[config.mk]
export PLATFORM = ihp-sg13g2
export DESIGN_NAME = bcd_clock_param
export DESIGN_NICKNAME = d
export VERILOG_FILES = /design/src/rtl/bcd_clock_pkg.sv /design/src/rtl/bcd_mod60.sv /design/src/rtl/bcd_clock_param.sv
export SDC_FILE = /design/constraint.sdc
export NUM_CORES = 1
export LEC_CHECK = 0
export BUFFER_PORTS_ARGS = -buffer_cell sg13g2_buf_2
export CAP_MARGIN = 20
export CORE_ASPECT_RATIO = 0.7
export CORE_MARGIN = 17
export CORE_UTILIZATION = 40
export CTS_CLUSTER_SIZE = 4
export DETAILED_ROUTE_END_ITERATION = 7
export GPL_ROUTABILITY_DRIVEN = 0
export PLACE_DENSITY_LB_ADDON = 0.25
export SLEW_MARGIN = 10
export SYNTH_ARGS = -nofsm -noshare
export SYNTH_HDL_FRONTEND = slang
export SYNTH_SLANG_ARGS = --single-unit
[constraint.sdc]
create_clock -name clk -period 2.8 [get_ports clk]
set_input_delay 0.56 -clock clk [delete_from_list [all_inputs] [get_ports clk]]
set_output_delay 0.56 -clock clk [all_outputs]
set_load 0.1 [all_outputs]
[src/rtl/bcd_clock_pkg.sv]
// Shared limits, reset constants and load-validity check for the BCD time-of-day clock.
// Pure declarations: no logic, no latency.
// No flow control of its own.
package bcd_clock_pkg;

    localparam logic [3:0] UNITS_MAX    = 4'd9;
    localparam logic [3:0] SEC_TENS_MAX = 4'd5;
    localparam logic [3:0] MIN_TENS_MAX = 4'd5;

    localparam int MODE_12H = 12;
    localparam int MODE_24H = 24;

    localparam logic [1:0] RST_HOUR_TENS_12H  = 2'd1;
    localparam logic [3:0] RST_HOUR_UNITS_12H = 4'd2;
    localparam logic [1:0] RST_HOUR_TENS_24H  = 2'd0;
    localparam logic [3:0] RST_HOUR_UNITS_24H = 4'd0;

    typedef struct packed {
        logic [3:0] sec_units;
        logic [3:0] sec_tens;
        logic [3:0] min_units;
        logic [3:0] min_tens;
        logic [3:0] hour_units;
        logic [1:0] hour_tens;
    } bcd_time_t;

    // Hour range depends on mode: 12h accepts 01..12, 24h accepts 00..23.
    function automatic logic load_valid(input int mode, input bcd_time_t t);
        logic [5:0] hour;
        logic       digits_ok;
        hour = ({4'b0, t.hour_tens} * 6'd10) + {2'b0, t.hour_units};
        digits_ok = (t.sec_units <= UNITS_MAX) && (t.sec_tens <= SEC_TENS_MAX) &&
                    (t.min_units <= UNITS_MAX) && (t.min_tens <= MIN_TENS_MAX) &&
                    (t.hour_units <= UNITS_MAX);
        if (mode == MODE_12H)
            return digits_ok && (hour >= 6'd1) && (hour <= 6'd12);
        else
            return digits_ok && (hour <= 6'd23);
    endfunction

endpackage

[src/rtl/bcd_mod60.sv]
// One BCD tens/units pair counting 00..59 with load and combinational wrap.
// Latency: value updates on the edge after inc/load; wrap is same-cycle.
// No backpressure; load wins over inc.
module bcd_mod60
    import bcd_clock_pkg::*;
#(
    parameter logic [3:0] TENS_MAX = SEC_TENS_MAX
) (
    input  logic       clk,
    input  logic       reset,
    input  logic       inc,
    input  logic       load,
    input  logic [3:0] ld_units,
    input  logic [3:0] ld_tens,
    output logic [3:0] units,
    output logic [3:0] tens,
    output logic       wrap
);

    assign wrap = inc && (units == UNITS_MAX) && (tens == TENS_MAX);

    always_ff @(posedge clk or negedge reset) begin
        if (!reset) begin
            units <= 4'd0;
            tens  <= 4'd0;
        end else if (load) begin
            units <= ld_units;
            tens  <= ld_tens;
        end else if (inc) begin
            if (units == UNITS_MAX) begin
                units <= 4'd0;
                tens  <= (tens == TENS_MAX) ? 4'd0 : tens + 4'd1;
            end else begin
                units <= units + 4'd1;
            end
        end
    end

endmodule

[src/rtl/bcd_clock_param.sv]
// BCD time-of-day clock, 12h/24h by parameter, prescaled 1 s advance, load port and roll strobes.
// Latency: new time and its strobes appear together one cycle after the advancing/loading edge.
// No backpressure; en=0 freezes time and prescaler phase, load is accepted every cycle.
module bcd_clock_param
    import bcd_clock_pkg::*;
#(
    parameter int HOUR_MODE = 12,
    parameter int TICK_DIV  = 1
) (
    input  logic       clk,
    input  logic       reset,
    input  logic       en,
    input  logic       load,
    input  logic [3:0] ld_sec_units,
    input  logic [3:0] ld_sec_tens,
    input  logic [3:0] ld_min_units,
    input  logic [3:0] ld_min_tens,
    input  logic [3:0] ld_hour_units,
    input  logic [1:0] ld_hour_tens,
    input  logic       ld_pm,
    output logic [3:0] sec_units,
    output logic [3:0] sec_tens,
    output logic [3:0] min_units,
    output logic [3:0] min_tens,
    output logic [3:0] hour_units,
    output logic [1:0] hour_tens,
    output logic       pm,
    output logic       sec_tick,
    output logic       min_roll,
    output logic       hour_roll,
    output logic       day_roll,
    output logic       load_err
);

    localparam int            PW      = (TICK_DIV > 1) ? $clog2(TICK_DIV) : 1;
    localparam logic [PW-1:0] PS_LAST = PW'(TICK_DIV - 1);
    localparam bit            IS_12H  = (HOUR_MODE == MODE_12H);
    localparam logic [1:0]    RST_HT  = IS_12H ? RST_HOUR_TENS_12H  : RST_HOUR_TENS_24H;
    localparam logic [3:0]    RST_HU  = IS_12H ? RST_HOUR_UNITS_12H : RST_HOUR_UNITS_24H;

    if (HOUR_MODE != MODE_12H && HOUR_MODE != MODE_24H) begin : g_bad_mode
        $error("bcd_clock_param: HOUR_MODE must be 12 or 24");
    end
    if (TICK_DIV < 1) begin : g_bad_div
        $error("bcd_clock_param: TICK_DIV must be at least 1");
    end

    bcd_time_t     ld_time;
    logic          ld_ok;
    logic          ld_bad;
    logic [PW-1:0] ps_cnt;
    logic          adv;
    logic          sec_wrap;
    logic          min_wrap;
    logic [1:0]    hour_tens_nxt;
    logic [3:0]    hour_units_nxt;
    logic          pm_nxt;
    logic          day_wrap;

    assign ld_time = {ld_sec_units, ld_sec_tens, ld_min_units, ld_min_tens,
                      ld_hour_units, ld_hour_tens};
    assign ld_ok   = load && load_valid(HOUR_MODE, ld_time);
    assign ld_bad  = load && !ld_ok;
    // A load in the same cycle swallows the advance entirely.
    assign adv     = en && !load && (ps_cnt == PS_LAST);

    always_ff @(posedge clk or negedge reset) begin
        if (!reset) begin
            ps_cnt <= '0;
        end else if (ld_ok) begin
            ps_cnt <= '0;
        end else if (en && !load) begin
            ps_cnt <= (ps_cnt == PS_LAST) ? '0 : ps_cnt + PW'(1);
        end
    end

    bcd_mod60 #(.TENS_MAX(SEC_TENS_MAX)) u_sec (
        .clk      (clk),
        .reset    (reset),
        .inc      (adv),
        .load     (ld_ok),
        .ld_units (ld_sec_units),
        .ld_tens  (ld_sec_tens),
        .units    (sec_units),
        .tens     (sec_tens),
        .wrap     (sec_wrap)
    );

    bcd_mod60 #(.TENS_MAX(MIN_TENS_MAX)) u_min (
        .clk      (clk),
        .reset    (reset),
        .inc      (sec_wrap),
        .load     (ld_ok),
        .ld_units (ld_min_units),
        .ld_tens  (ld_min_tens),
        .units    (min_units),
        .tens     (min_tens),
        .wrap     (min_wrap)
    );

    // Hour successor; day_wrap flags the transition back to the start of day.
    always_comb begin
        hour_tens_nxt  = hour_tens;
        hour_units_nxt = hour_units;
        pm_nxt         = pm;
        day_wrap       = 1'b0;
        if (IS_12H) begin
            if (hour_tens == 2'd1 && hour_units == 4'd2) begin
                hour_tens_nxt  = 2'd0;
                hour_units_nxt = 4'd1;
            end else if (hour_tens == 2'd1 && hour_units == 4'd1) begin
                hour_units_nxt = 4'd2;
                pm_nxt         = !pm;
                day_wrap       = pm;
            end else if (hour_units == UNITS_MAX) begin
                hour_tens_nxt  = hour_tens + 2'd1;
                hour_units_nxt = 4'd0;
            end else begin
                hour_units_nxt = hour_units + 4'd1;
            end
        end else begin
            if (hour_tens == 2'd2 && hour_units == 4'd3) begin
                hour_tens_nxt  = 2'd0;
                hour_units_nxt = 4'd0;
                day_wrap       = 1'b1;
            end else if (hour_units == UNITS_MAX) begin
                hour_tens_nxt  = hour_tens + 2'd1;
                hour_units_nxt = 4'd0;
            end else begin
                hour_units_nxt = hour_units + 4'd1;
            end
        end
    end

    always_ff @(posedge clk or negedge reset) begin
        if (!reset) begin
            hour_tens  <= RST_HT;
            hour_units <= RST_HU;
            pm         <= 1'b0;
        end else if (ld_ok) begin
            hour_tens  <= ld_hour_tens;
            hour_units <= ld_hour_units;
            pm         <= IS_12H ? ld_pm : 1'b0;
        end else if (min_wrap) begin
            hour_tens  <= hour_tens_nxt;
            hour_units <= hour_units_nxt;
            pm         <= pm_nxt;
        end
    end

    always_ff @(posedge clk or negedge reset) begin
        if (!reset) begin
            sec_tick  <= 1'b0;
            min_roll  <= 1'b0;
            hour_roll <= 1'b0;
            day_roll  <= 1'b0;
            load_err  <= 1'b0;
        end else begin
            sec_tick  <= adv;
            min_roll  <= sec_wrap;
            hour_roll <= min_wrap;
            day_roll  <= min_wrap && day_wrap;
            load_err  <= ld_bad;
        end
    end

endmodule
[ihp-sg13g2_excerpts/config.mk]
# From ihp-sg13g2/config.mk (excerpt)
# A value set with ?= is a default, which the design's own settings replace.
export DONT_USE_CELLS += \
sg13g2_lgcp_1 \
sg13g2_sighold \
sg13g2_slgcp_1 \
sg13g2_dfrbp_2
export IO_PLACER_V ?= Metal2
export IO_PLACER_H ?= Metal3
export CORE_MARGIN ?= 17.5
export PLACE_DENSITY ?= 0.65
export MIN_ROUTING_LAYER    ?= Metal2
export MAX_ROUTING_LAYER    ?= Metal5
[ihp-sg13g2_excerpts/tech.lef]
# From ihp-sg13g2/lef/sg13g2_tech.lef (excerpt)
LAYER Metal1
  TYPE ROUTING ;
  DIRECTION HORIZONTAL ;
  PITCH 0.42 ;
  WIDTH 0.16 ;
END Metal1
LAYER Metal2
  TYPE ROUTING ;
  DIRECTION VERTICAL ;
  PITCH 0.48 ;
  WIDTH 0.20 ;
END Metal2
LAYER Metal3
  TYPE ROUTING ;
  DIRECTION HORIZONTAL ;
  PITCH 0.42 ;
  WIDTH 0.20 ;
END Metal3
LAYER Metal4
  TYPE ROUTING ;
  DIRECTION VERTICAL ;
  PITCH 0.48 ;
  WIDTH 0.20 ;
END Metal4
LAYER Metal5
  TYPE ROUTING ;
  DIRECTION HORIZONTAL ;
  PITCH 0.42 ;
  WIDTH 0.20 ;
END Metal5
# From ihp-sg13g2/lef/sg13g2_stdcell.lef (excerpt)
SITE CoreSite
  CLASS CORE ;
  SIZE 0.48 BY 3.78 ;
END CoreSite
[ihp-sg13g2_excerpts/setRC.tcl]
# From ihp-sg13g2/setRC.tcl (excerpt)
# Resistance in kohm and capacitance in pF, per um of wire. Final timing uses extracted values instead.
set_layer_rc -layer Metal2 -resistance 2.53519E-03 -capacitance 1.69121E-04
set_layer_rc -layer Metal3 -resistance 1.54329E-03 -capacitance 1.82832E-04
set_layer_rc -layer Metal4 -resistance 6.31424E-04 -capacitance 1.66454E-04
set_layer_rc -layer Metal5 -resistance 6.84051E-04 -capacitance 8.57431E-05
set_wire_rc -signal -resistance 2.07259E-03 -capacitance 1.73072E-04
set_wire_rc -clock -resistance 2.48603E-03 -capacitance 1.44812E-04
[ihp-sg13g2_excerpts/cells.lib]
/* Parts of the Liberty data used for synthesis and timing (excerpt, values as in the source). It
   holds, for a selection of cell families, the type with the most instances after synthesis of run
   1. Some cells of the worst setup path after layout of run 1 are included. Delay tables are given
   for some arcs of that path, cut to the rows and columns near its slews and loads. Other cells,
   attributes and tables are omitted. */
/* ihp-sg13g2/lib/sg13g2_stdcell_typ_1p20V_25C.lib */
library (sg13g2_stdcell_typ_1p20V_25C) {
  delay_model : table_lookup;
  capacitive_load_unit (1,pf);
  leakage_power_unit : "1pW";
  time_unit : "1ns";
  voltage_unit : "1V";
  input_threshold_pct_fall : 50;
  input_threshold_pct_rise : 50;
  nom_temperature : 25;
  nom_voltage : 1.2;
  output_threshold_pct_fall : 50;
  output_threshold_pct_rise : 50;
  slew_lower_threshold_pct_fall : 20;
  slew_lower_threshold_pct_rise : 20;
  slew_upper_threshold_pct_fall : 80;
  slew_upper_threshold_pct_rise : 80;
  operating_conditions (sg13g2_stdcell_typ_1p20V_25C) {
    process : 1;
    temperature : 25;
    voltage : 1.2;
  }
  lu_table_template (TIMING_DELAY_7x7ds1) {
    variable_1 : input_net_transition;
    variable_2 : total_output_net_capacitance;
  }
  cell (sg13g2_a21oi_1) {
    area : 9.072;
    cell_leakage_power : 114.477;
    pin (Y) {
      direction : "output";
      function : "!((A1*A2)+B1)";
      max_capacitance : 0.3;
      timing () {
        related_pin : "A1";
        timing_sense : negative_unate;
        timing_type : combinational;
        cell_fall (TIMING_DELAY_7x7ds1) {
          index_1 ("0.0186, 0.0966, 0.174");
          index_2 ("0.001, 0.0234");
          values ( \
            "0.0394872, 0.134277", \
            "0.0686326, 0.176287", \
            "0.0868663, 0.213236" \
          );
        }
      }
    }
    pin (A1) {
      direction : "input";
      capacitance : 0.00301392;
      rise_capacitance : 0.00298592;
      fall_capacitance : 0.00304192;
    }
    pin (A2) {
      direction : "input";
      capacitance : 0.00304949;
      rise_capacitance : 0.00309582;
      fall_capacitance : 0.00300316;
    }
    pin (B1) {
      direction : "input";
      capacitance : 0.00287829;
      rise_capacitance : 0.0029488;
      fall_capacitance : 0.00280779;
    }
  }
  cell (sg13g2_buf_1) {
    area : 7.2576;
    pin (X) {
      direction : "output";
      function : "A";
      max_capacitance : 0.3;
      timing () {
        related_pin : "A";
        timing_sense : positive_unate;
        timing_type : combinational;
        cell_rise (TIMING_DELAY_7x7ds1) {
          index_1 ("0.174, 0.3294");
          index_2 ("0.0234, 0.039");
          values ( \
            "0.170779, 0.214343", \
            "0.202704, 0.246186" \
          );
        }
      }
    }
    pin (A) {
      direction : "input";
      capacitance : 0.00226339;
      rise_capacitance : 0.00229273;
      fall_capacitance : 0.00223405;
    }
  }
  cell (sg13g2_buf_2) {
    area : 9.072;
    pin (X) {
      direction : "output";
      function : "A";
      max_capacitance : 0.6;
      timing () {
        related_pin : "A";
        timing_sense : positive_unate;
        timing_type : combinational;
        cell_fall (TIMING_DELAY_7x7ds1) {
          index_1 ("0.0186, 0.0966, 0.174");
          index_2 ("0.001, 0.0468");
          values ( \
            "0.0610477, 0.122568", \
            "0.0973287, 0.160149", \
            "0.121182, 0.185907" \
          );
        }
      }
    }
    pin (A) {
      direction : "input";
      capacitance : 0.00261926;
      rise_capacitance : 0.002663;
      fall_capacitance : 0.00257552;
    }
  }
  cell (sg13g2_dfrbpq_1) {
    area : 48.9888;
    cell_leakage_power : 510.516;
    pin (Q) {
      direction : "output";
      function : "IQ";
      max_capacitance : 0.3;
    }
    pin (CLK) {
      direction : "input";
      capacitance : 0.00276968;
      rise_capacitance : 0.00296935;
      fall_capacitance : 0.00253673;
    }
    pin (D) {
      direction : "input";
      capacitance : 0.00141962;
      rise_capacitance : 0.00140953;
      fall_capacitance : 0.00142972;
    }
    pin (RESET_B) {
      direction : "input";
      capacitance : 0.00508666;
      rise_capacitance : 0.00509659;
      fall_capacitance : 0.00507838;
    }
    ff (IQ,IQN) {
      clear : "RESET_B'";
      clocked_on : "CLK";
      next_state : "D";
    }
  }
  cell (sg13g2_nand2_1) {
    area : 7.2576;
    cell_leakage_power : 81.2456;
    pin (Y) {
      direction : "output";
      function : "!(A*B)";
      max_capacitance : 0.3;
    }
    pin (A) {
      direction : "input";
      capacitance : 0.00288593;
      rise_capacitance : 0.00292764;
      fall_capacitance : 0.00284422;
    }
    pin (B) {
      direction : "input";
      capacitance : 0.00297812;
      rise_capacitance : 0.00309603;
      fall_capacitance : 0.0028602;
    }
  }
  cell (sg13g2_nand2b_1) {
    area : 9.072;
    pin (Y) {
      direction : "output";
      function : "!(!A_N*B)";
      max_capacitance : 0.3;
      timing () {
        related_pin : "A_N";
        timing_sense : positive_unate;
        timing_type : combinational;
        cell_rise (TIMING_DELAY_7x7ds1) {
          index_1 ("0.0966, 0.174");
          index_2 ("0.001, 0.0234");
          values ( \
            "0.0854411, 0.151485", \
            "0.106475, 0.173123" \
          );
        }
      }
    }
    pin (A_N) {
      direction : "input";
      capacitance : 0.00224218;
      rise_capacitance : 0.0022721;
      fall_capacitance : 0.00221226;
    }
    pin (B) {
      direction : "input";
      capacitance : 0.00302537;
      rise_capacitance : 0.00314371;
      fall_capacitance : 0.00290704;
    }
  }
  cell (sg13g2_nand2b_2) {
    area : 14.5152;
    pin (Y) {
      direction : "output";
      function : "!(!A_N*B)";
      max_capacitance : 0.6;
      timing () {
        related_pin : "A_N";
        timing_sense : positive_unate;
        timing_type : combinational;
        cell_fall (TIMING_DELAY_7x7ds1) {
          index_1 ("0.0186, 0.0966, 0.174");
          index_2 ("0.001, 0.0468");
          values ( \
            "0.0842136, 0.188233", \
            "0.122387, 0.226631", \
            "0.148539, 0.254066" \
          );
        }
      }
    }
    pin (A_N) {
      direction : "input";
      capacitance : 0.00219968;
      rise_capacitance : 0.00223209;
      fall_capacitance : 0.00216728;
    }
    pin (B) {
      direction : "input";
      capacitance : 0.00561566;
      rise_capacitance : 0.00570838;
      fall_capacitance : 0.00552294;
    }
  }
  cell (sg13g2_nand4_1) {
    area : 10.8864;
    pin (Y) {
      direction : "output";
      function : "!(A*B*C*D)";
      max_capacitance : 0.3;
      timing () {
        related_pin : "A";
        timing_sense : negative_unate;
        timing_type : combinational;
        cell_fall (TIMING_DELAY_7x7ds1) {
          index_1 ("0.0966, 0.174, 0.3294");
          index_2 ("0.001, 0.0234, 0.039, 0.0648");
          values ( \
            "0.0832838, 0.269501, 0.392465, 0.595222", \
            "0.101703, 0.302745, 0.426483, 0.629321", \
            "0.128065, 0.362824, 0.492718, 0.69756" \
          );
        }
      }
    }
    pin (A) {
      direction : "input";
      capacitance : 0.00287103;
      rise_capacitance : 0.00290247;
      fall_capacitance : 0.00283958;
    }
    pin (B) {
      direction : "input";
      capacitance : 0.00301034;
      rise_capacitance : 0.00310698;
      fall_capacitance : 0.00291369;
    }
    pin (C) {
      direction : "input";
      capacitance : 0.00302907;
      rise_capacitance : 0.00313842;
      fall_capacitance : 0.00291972;
    }
    pin (D) {
      direction : "input";
      capacitance : 0.00299934;
      rise_capacitance : 0.00312127;
      fall_capacitance : 0.00287742;
    }
  }
  cell (sg13g2_nor2_1) {
    area : 7.2576;
    cell_leakage_power : 82.9235;
    pin (Y) {
      direction : "output";
      function : "!(A+B)";
      max_capacitance : 0.3;
    }
    pin (A) {
      direction : "input";
      capacitance : 0.00304068;
      rise_capacitance : 0.00301218;
      fall_capacitance : 0.00306918;
    }
    pin (B) {
      direction : "input";
      capacitance : 0.00291906;
      rise_capacitance : 0.00299277;
      fall_capacitance : 0.00284534;
    }
  }
  cell (sg13g2_nor4_2) {
    area : 21.7728;
    pin (Y) {
      direction : "output";
      function : "!(A+B+C+D)";
      max_capacitance : 0.6;
      timing () {
        related_pin : "C";
        timing_sense : negative_unate;
        timing_type : combinational;
        cell_rise (TIMING_DELAY_7x7ds1) {
          index_1 ("0.0186, 0.0966");
          index_2 ("0.001, 0.0468, 0.078");
          values ( \
            "0.0914896, 0.366506, 0.550948", \
            "0.115165, 0.392629, 0.577629" \
          );
        }
      }
    }
    pin (A) {
      direction : "input";
      capacitance : 0.00575888;
      rise_capacitance : 0.00569235;
      fall_capacitance : 0.0058254;
    }
    pin (B) {
      direction : "input";
      capacitance : 0.00571716;
      rise_capacitance : 0.00569981;
      fall_capacitance : 0.0057345;
    }
    pin (C) {
      direction : "input";
      capacitance : 0.00567206;
      rise_capacitance : 0.00570015;
      fall_capacitance : 0.00564397;
    }
    pin (D) {
      direction : "input";
      capacitance : 0.00553397;
      rise_capacitance : 0.00571868;
      fall_capacitance : 0.00534926;
    }
  }
  cell (sg13g2_o21ai_1) {
    area : 9.072;
    cell_leakage_power : 126.64;
    pin (Y) {
      direction : "output";
      function : "!((A1+A2)*B1)";
      max_capacitance : 0.3;
    }
    pin (A1) {
      direction : "input";
      capacitance : 0.00337155;
      rise_capacitance : 0.00346418;
      fall_capacitance : 0.00327892;
    }
    pin (A2) {
      direction : "input";
      capacitance : 0.0033406;
      rise_capacitance : 0.00352754;
      fall_capacitance : 0.00315366;
    }
    pin (B1) {
      direction : "input";
      capacitance : 0.00320963;
      rise_capacitance : 0.00329962;
      fall_capacitance : 0.00311964;
    }
  }
}
# Cells and area after synthesis of run 1, for the excerpt's cell types
# synth_cells_by_type
cell_type	count	total_area_um2
dfrbpq_1	28	1371.7
o21ai_1	22	199.6
nand2_1	20	145.2
a21oi_1	12	108.9
nor2_1	12	87.1
nand2b_1	8	72.6
nand4_1	6	65.3
nor4_2	1	21.8
nand2b_2	1	14.5
buf_1	1	7.3
types not in the excerpt (21)	79	890.6
all cells	190	2984.5

# Cell delays on the worst setup path of the routed design of run 1
# Extracted parasitics: loads include the wires, and delays are computed at the effective capacitance, not at the whole load.
# layout_launch
kind	input port to flip-flop
port_arrival_ns	0.5600
# layout_path_arcs
cell_type	arc	edge_in_out	input_wire_delay_ns	in_slew_ns	output_load_pF	cell_delay_ns	out_arrival_ns
buf_2	A->X	fall->fall	0.0000	0.0001	0.0072	0.0607	0.6208
nand2b_2	A_N->Y	fall->fall	0.0001	0.0235	0.0182	0.1255	0.7463
nor4_2	C->Y	fall->rise	0.0002	0.0664	0.0199	0.2201	0.9667
buf_1	A->X	rise->rise	0.0004	0.2218	0.0388	0.2232	1.1902
nand4_1	A->Y	rise->fall	0.0007	0.1639	0.0346	0.3868	1.5777
nor3_2	B->Y	fall->rise	0.0009	0.4010	0.0105	0.1823	1.7609
nand2b_1	A_N->Y	rise->rise	0.0001	0.1413	0.0042	0.1070	1.8680
a21oi_1	A1->Y	rise->fall	0.0000	0.0373	0.0023	0.0522	1.9203
# layout_path_end
arrival_time_ns	1.9203
required_time_ns	2.8862
path_slack_ns	0.9660

==> results.cfg, run 1 <==
[placed_design]
dp_hpwl_um = 5070
placed_cells = 250
numPortBuffers = 54

[power]
ir_drop_mv = 4.28
p_total_w = 0.00136
leakage_nw = 231
power.density_mw_per_mm2 = 383

[timing]
finalCritPeriodShare_pct = 65.5
finalSetupTns_ns = 0
max_slew_margin_pct = 84.0
setup_viol = 0
drv_fanout = 0
slew_violations = 0
rsz0062_at_grt = no
worst_pin_slew_ns = 0.401
max_clock_freq_mhz = 545
skew_ns = 0.00780
fin_crit_ns = 1.83
final-hold-violation-count = 0

[clock_network]
ctsResizeCount = 0
numCtsBuffers = 5
ctsHtreeMaxLevel = 2
cts_max_path_buffers = 2
clock_latency_ns = 0.20
cts_setup_buffers = 0
cts_tree = built
clock-root-buffer = buf_4
clock-sinks = 28
postCtsHoldBufs = 0
clk_pin_slew_ns = 0.05

[route]
first_pass_iters = 4
remaining_drc_errors = 0
drt-initial-drc-count = 70
route.vias.total = 1519
metal2_length_um = 2990
wl_metal3_um = 3230
wl_um = 6310
post_drt_wl_per_cell_um = 24.7
wl_metal4_um = 83
ant_nets = 0
vias_per_cell = 5.96

[global_route]
overflow = 0
grt_pass1_vias = 1618
grt_max_degree = 9
grt_pass1_wl_um = 10100
gr-usage-all-layers_pct = 6.24
antenna_found_initial = 0

[worst_setup_path]
crit_type = primary input to register
worst_r2r_startpoint = u_sec.units[2]
worst_path_largest_cell_delay_ns = 0.39
r2r_cells = 7
critPathArrivalTime_ns = 1.92
path_delay_family = simple AND/OR/NAND/NOR gates
critPathBufInv = 2
crit_fanout = 8
cp_slowest_cell = nand4_1
worstReg2RegEnd = hour_tens[1]
setup.worst_path.start_class = primary input
path_cells = buf_2 > nand2b_2 > nor4_2 > buf_1 > nand4_1 > nor3_2 > nand2b_1 > a21oi_1
endpoint_kind = register
required_ns = 2.89
rrSetupSlack_ns = 1.17

[cells_and_area]
n_antenna_cell = 0
layout-area-overhead-vs-synth_pct = 19.3
num-nets-final = 284
layout_commonest_cell = buf_2
regArea_sq_mm = 0.00137
layout-drive-gt1-share_pct = 25.9
nFillCells = 418
final_cell_mix = 54 x buf_2, 28 x dfrbpq_1, 22 x o21ai_1
fin_cells = 255
fin_util_pct = 50.9
multi_input_area_sq_mm = 0.00149

[synthesis]
synthMuxAreaShare_pct = 3.71
yosys.area_share.simple_pct = 26.5
synth_warnings = 1
synth_cell_types = 31
synth_xor_area_share_pct = 5.35
synth_area_sq_mm = 0.00298
synth_area_per_cell_sq_um = 15.7
ys_ff_latch = 28
synth-compound-area-share_pct = 14.3
synth_cells = 190
ys.flop_type = dfrbpq_1
ys_seq_area_share_pct = 46.0
syn-num-nets = 217
synth_comb_area_leader = simple AND/OR/NAND/NOR gates

[outcome]
status = finished, final reports clean

[floorplanning]
num_tap_cells = 0
die_h_um = 106
core_sq_mm = 0.00699
io-pin-count = 55
rows = 18
initial_core_util_pct = 42.7
die_w_um = 137
dieArea_sq_mm = 0.0146

[hold_path]
hold_end = day_roll
hp-start = pm
hold_path_depth = 1
hold_class = register to register

[flow_run]
cap_viol_max_count = 0
-- sequential cells by signal, indices dropped and copies added (netlist names) --
register / flops
hour_units: 4
u_min.tens: 4
u_min.units: 4
u_sec.tens: 4
u_sec.units: 4
hour_tens: 2
day_roll: 1
hour_roll: 1
load_err: 1
min_roll: 1
pm: 1
sec_tick: 1
-- cell type report --
type | instances | area share (%)
clock buffer | 5 | 2.04
inverter | 12 | 1.83
multi-input combinational | 146 | 41.8
sequential | 28 | 38.5
timing repair buffer | 64 | 15.8
-- per-stage QoR --
stage	hold slack [ns]	cell area (sq um)	setup slack (ns)
after floorplan	0.312	2980	1.15
after global placement	0.291	3490	0.792
after detailed placement	0.292	3490	0.764
after CTS	0.305	3560	0.993
after global routing	0.323	3560	0.811
final	0.300	3560	0.966
-- routing by layer --
layer	up-vias	GRT usage, %	part of all wire (%)
Metal1	818	-	-
Metal2	687	13.9	47
Metal3	14	11.4	51
Metal4	0	0	1.3
Metal5	-	0	0
-- where the power goes --
| group | switching [W] | internal [W] |
|---|---|---|
| registers | 0.0000604 | 0.000643 |
| logic | 0.000386 | 0.000124 |
| clock network | 0.0000842 | 0.0000662 |
-- cell families (layout without fill, tap and decap cells) --
family                 after synthesis  in the layout
AND/OR/NAND/NOR                     85             85
AO/OA/AOI/OAI                       44             44
flip-flops                          28             28
buffers and inverters               16             81
XOR/XNOR                            11             11
multiplexers                         6              6
-- Yosys cell counts (4+ instances only) --
cell / number / area, sq um
nand2_1: 20 / 145
inv_1: 12 / 65.3
nor2b_1: 7 / 63.5
mux2_1: 5 / 90.7
nand4_1: 6 / 65.3
nor3_1: 5 / 45.4
xnor2_1: 7 / 102
nor2_1: 12 / 87.1
nand2b_1: 8 / 72.6
xor2_1: 4 / 58.1
dfrbpq_1: 28 / 1370
and2_1: 4 / 36.3
nand3_1: 7 / 63.5
nor4_1: 4 / 43.5
o21ai_1: 22 / 200
a21oi_1: 12 / 109
a22oi_1: 6 / 65.1
-- how the worst max path moves through the flow --
stage,start,endpoint,slack [ns],cells past startpoint
after CTS,load,hour_tens[1],0.99,8
after floorplan,load,hour_tens[1],1.15,7
final,load,hour_tens[1],0.97,8
after detailed placement,load,hour_tens[1],0.76,8
after global placement,load,hour_tens[1],0.79,8
after global routing,load,u_min.tens[0],0.81,8
Note: power is estimated with default switching activity, not from simulation.
==> run 2, diff against run 1 <==
==> constraint.sdc (replaced) <==
create_clock -name clk -period 1.7 [get_ports clk]
set_input_delay 0.34 -clock clk [delete_from_list [all_inputs] [get_ports clk]]
set_output_delay 0.34 -clock clk [all_outputs]
set_load 0.1 [all_outputs]
==> results.cfg, run 2 (same netlist as run 1, synthesis figures left out) <==
[cells_and_area]
n_antenna_cell = 0
final_cell_mix = 54 x buf_2, 28 x dfrbpq_1, 22 x o21ai_1
num-nets-final = 288
layout-area-overhead-vs-synth_pct = 20.7
layout_commonest_cell = buf_2
fin_cells = 259
layout-drive-gt1-share_pct = 26.3

[outcome]
status = finished, final reports clean

[global_route]
overflow = 0
gr-usage-all-layers_pct = 6.29
antenna_found_initial = 0
grt_pass1_wl_um = 10100
grt_pass1_vias = 1590
grt_max_degree = 9

[floorplanning]
core_sq_mm = 0.00699
dieArea_sq_mm = 0.0146
initial_core_util_pct = 42.7
num_tap_cells = 0
die_h_um = 106
rows = 18
io-pin-count = 55
die_w_um = 137

[hold_path]
hold_end = u_min.units[0]
hp-start = ld_min_units[0]
hold_class = primary input to register
hold_path_depth = 3

[clock_network]
ctsResizeCount = 0
clock-sinks = 28
cts_tree = built
ctsHtreeMaxLevel = 2
numCtsBuffers = 5
cts_setup_buffers = 0
postCtsHoldBufs = 0
cts_max_path_buffers = 2
clk_pin_slew_ns = 0.05
clock_latency_ns = 0.20
clock-root-buffer = buf_4

[timing]
fin_crit_ns = 1.40
worst_pin_slew_ns = 0.325
max_slew_margin_pct = 87.0
finalSetupTns_ns = 0
max_clock_freq_mhz = 713
slew_violations = 0
rsz0062_at_grt = no
setup_viol = 0
final-hold-violation-count = 0
drv_fanout = 0
skew_ns = 0.00578
finalCritPeriodShare_pct = 82.6

[worst_setup_path]
critPathArrivalTime_ns = 1.48
required_ns = 1.78
crit_fanout = 8
endpoint_kind = register
rrSetupSlack_ns = 0.30
setup.worst_path.start_class = register
worstReg2RegEnd = u_min.units[0]
crit_type = register to register
r2r_cells = 7
worst_r2r_startpoint = u_sec.units[2]

[route]
route.vias.total = 1513
post_drt_wl_per_cell_um = 24.5
remaining_drc_errors = 0
first_pass_iters = 4
vias_per_cell = 5.84
ant_nets = 0
wl_um = 6350
drt-initial-drc-count = 70

[power]
power.density_mw_per_mm2 = 621
ir_drop_mv = 8.31
leakage_nw = 230

[placed_design]
placed_cells = 254
dp_hpwl_um = 5180
numPortBuffers = 54

[flow_run]
cap_viol_max_count = 0
## run 2: power breakdown
| group | internal (W) | total (W) | switching [W] |
|---|---|---|---|
| sequential | 0.00106 | 0.00117 | 0.000109 |
| clock | 0.000109 | 0.000243 | 0.000134 |
| combinational | 0.000205 | 0.000827 | 0.000622 |
## run 2: area by class of cell
cell class                 count  area, sq um
clock buffer                   5         72.6
fill                         399         3390
inverter                      12         65.3
multi-input combinational    146         1490
sequential                    28         1370
timing repair buffer          68          606
## run 2: worst max-delay path by stage
stage | end | slack (ns) | start
6_report | u_min.units[0] | 0.30 | u_sec.units[2]
5_1_grt | u_min.units[0] | 0.16 | u_sec.units[2]
4_1_cts | u_min.units[0] | 0.30 | u_sec.units[2]
3_5_place_dp | u_min.units[0] | 0.11 | load
3_3_place_gp | u_min.units[0] | 0.17 | load
2_1_floorplan | hour_tens[1] | 0.1 | u_sec.units[3]
## run 2: through the flow
step                instance area [sq um]  utilization, %  hold WS (ns)  setup slack (ns)  total power [W]
detailed placement                   3530            50.5         0.297             0.105          0.00201
global route                         3600            51.6         0.288             0.159          0.00234
finish                               3600            51.6         0.300             0.297          0.00224
global placement                     3530            50.5         0.293             0.166          0.00201
CTS                                  3600            51.6         0.290             0.301          0.00226
floorplan                            2980               -         0.312            0.0980          0.00181
## run 2: worst max-delay path: stages, from the launching register on
cell and delay [ns]:
dfrbpq_1 0.22, nand2b_1 0.14, nor4_2 0.19, buf_1 0.22, nand2_1 0.12, nor4_1 0.19
xnor2_1 0.14, o21ai_1 0.06
## run 2: layer usage
| metal | up-vias | routed length (um) | global-route usage (%) |
|---|---|---|---|
| Metal1 | 823 | - | - |
| Metal2 | 663 | 3070 | 15.1 |
| Metal3 | 27 | 3140 | 10.7 |
| Metal4 | 0 | 132 | 0 |
| Metal5 | - | 0 | 0 |
==> run 3, diff against run 2 <==
--- a/config.mk
+++ b/config.mk
@@ -5,6 +5,7 @@
 export SDC_FILE = /design/constraint.sdc
 export NUM_CORES = 1
 export LEC_CHECK = 0
+export ABC_AREA = 1
 export BUFFER_PORTS_ARGS = -buffer_cell sg13g2_buf_2
 export CAP_MARGIN = 20
 export CORE_ASPECT_RATIO = 0.7
==> constraint.sdc (replaced) <==
create_clock -name clk -period 1.3 [get_ports clk]
set_input_delay 0.26 -clock clk [delete_from_list [all_inputs] [get_ports clk]]
set_output_delay 0.26 -clock clk [all_outputs]
set_load 0.1 [all_outputs]
==> results.cfg, run 3 <==
[floorplanning]
num_tap_cells = 0
die_w_um = 138
io-pin-count = 55
initial_core_util_pct = 43.1
core_sq_mm = 0.00709
rows = 18
dieArea_sq_mm = 0.0148
die_h_um = 107

[global_route]
grt_pass1_wl_um = 10700
grt_pass1_vias = 1807
antenna_found_initial = 0
gr-usage-all-layers_pct = 6.33
grt_max_degree = 9
overflow = 0

[timing]
skew_ns = 0.00676
drv_fanout = 0
max_clock_freq_mhz = 819
worst_pin_slew_ns = 0.218
fin_crit_ns = 1.22
finalSetupTns_ns = 0
setup_viol = 0
finalCritPeriodShare_pct = 93.9
slew_violations = 0
final-hold-violation-count = 0
max_slew_margin_pct = 91.3

[placed_design]
numPortBuffers = 54
postPlaceCellArea_sq_mm = 0.00381
dp_hpwl_um = 5530

[synthesis]
synth_cell_types = 27
synthTopCellsByArea = dfrbpq_1 45%, nand2_1 13%, nand3_1 5.6%
synth_warnings = 1
ys.flop_type = dfrbpq_1
synth_area_per_cell_sq_um = 13.5
synth_cells = 226
synth.top_cell.area_share_pct = 44.9
ys_top_cells_by_count = 55 x nand2_1, 28 x dfrbpq_1, 25 x inv_1, 21 x nor2_1, 19 x nand3_1
yosys.area.top_type = dfrbpq_1
ys_ff_latch = 28
ys_seq_area_share_pct = 44.9
syn-num-nets = 253
synth_area_sq_mm = 0.00306
synth.most_common_cell = nand2_1

[cells_and_area]
layout-area-overhead-vs-synth_pct = 31.1
fin_area_sq_mm = 0.00401
final_cell_mix = 58 x buf_2, 55 x nand2_1, 39 x buf_1
layout-drive-gt1-share_pct = 27.5
n_antenna_cell = 0
num-nets-final = 354
layout_commonest_cell = buf_2
nFillCells = 430

[worst_setup_path]
crit_type = register to register
r2r_cells = 12
rrSetupSlack_ns = 0.08
worstReg2RegEnd = u_sec.units[3]
crit_fanout = 4
required_ns = 1.37
critPathArrivalTime_ns = 1.29
setup.worst_path.start_class = register
worst_r2r_startpoint = u_sec.units[2]
endpoint_kind = register

[clock_network]
clock_latency_ns = 0.20
numCtsBuffers = 5
clock-root-buffer = buf_4
cts_tree = built
postCtsHoldBufs = 0
ctsHtreeMaxLevel = 2
clock-sinks = 28
clk_pin_slew_ns = 0.05
cts_max_path_buffers = 2

[power]
seq_power_share_pct = 50.2
internal_power_w = 0.00187
ir_drop_mv = 8.01
p_clk_share_pct = 11.1
power.density_mw_per_mm2 = 766
p_total_w = 0.00307
swShare_pct = 38.9
pwr-share-comb_pct = 38.7
p_switching_w = 0.00119
leakage_nw = 208

[route]
drt-initial-drc-count = 97
wl_metal3_um = 3220
wl_metal4_um = 108
top_layer = Metal4
vias_per_cell = 5.45
wl_um = 6810
post_drt_wl_per_cell_um = 20.8
remaining_drc_errors = 0
route.vias.total = 1783
metal2_length_um = 3480
ant_nets = 0
first_pass_iters = 4

[hold_path]
hold_end = pm
hold_path_depth = 3
hold_class = primary input to register
hp-start = ld_pm

[flow_run]
cap_viol_max_count = 0

[outcome]
status = finished, final reports clean
-- run 3: cell type report --
class                           count  area (sq um)  share of cell area (%)
Multi-Input combinational cell    166          1500                    37.5
Sequential cell                    28          1390                    34.7
Timing Repair Buffer               98           865                    21.6
Inverter                           28           160                    3.99
Clock buffer                        7          87.1                    2.17
-- run 3: how the worst max path moves through the flow --
stage | startpoint | to | cells after the start
after global routing | u_sec.units[1] | u_sec.units[1] | 12
after floorplan | u_sec.units[3] | hour_units[1] | 9
after CTS | u_sec.tens[3] | hour_units[1] | 10
after global placement | ld_hour_tens[0] | u_min.tens[2] | 12
after detailed placement | ld_min_units[1] | u_min.tens[1] | 12
final | u_sec.units[2] | u_sec.units[3] | 12
-- run 3: cell families after synthesis --
kind of cell / Yosys count / synth area share (%)
AOI/OAI and AO/OA: 27 / 8.60
xor gates and xnor gates: 13 / 6.18
buffers and inverters: 32 / 6.18
DFF: 28 / 44.9
and+or+nand+nor: 126 / 34.1
-- run 3: layer usage --
layer	GRT usage, %	vias up
Metal1	-	956
Metal5	0	-
Metal3	10.8	27
Metal4	0	0
Metal2	15.2	800
-- run 3: per-stage QoR --
stage,std cells,hold slack [ns],setup slack (ns),util (%)
4_1_cts,313,0.229,0.0593,54.9
5_1_grt,327,0.224,-0.0353,56.5
6_report,327,0.239,0.0789,56.5
2_1_floorplan,226,0.280,-0.0373,-
3_3_place_gp,306,0.292,-0.00792,53.7
3_5_place_dp,306,0.299,-0.0356,53.7
-- run 3: power by group through the flow --
stage / Combinational [W] / Sequential (W) / Clock (W)
3_3_place_gp: 0.00115 / 0.00155 / 0
5_1_grt: 0.00126 / 0.00156 / 0.000395
4_1_cts: 0.00117 / 0.00154 / 0.000355
2_1_floorplan: 0.000324 / 0.00211 / 0
3_5_place_dp: 0.00117 / 0.00156 / 0
6_report: 0.00119 / 0.00154 / 0.000340
-- run 3: worst max-delay path, stage by stage, from the launching register on --
cell      delay, ns
dfrbpq_2       0.20
inv_2          0.04
nand4_1        0.15
buf_1          0.11
buf_1          0.07
buf_1          0.06
buf_1          0.06
buf_1          0.07
buf_1          0.08
buf_1          0.07
buf_1          0.07
nand4_1        0.05
nand3_1        0.08
-- run 3: timing repair --
action | 4_1_cts | 5_1_grt
endpoints found under the setup margin | 0 | 8
gates resized for setup | 0 | 2
setup buffers | 0 | 14
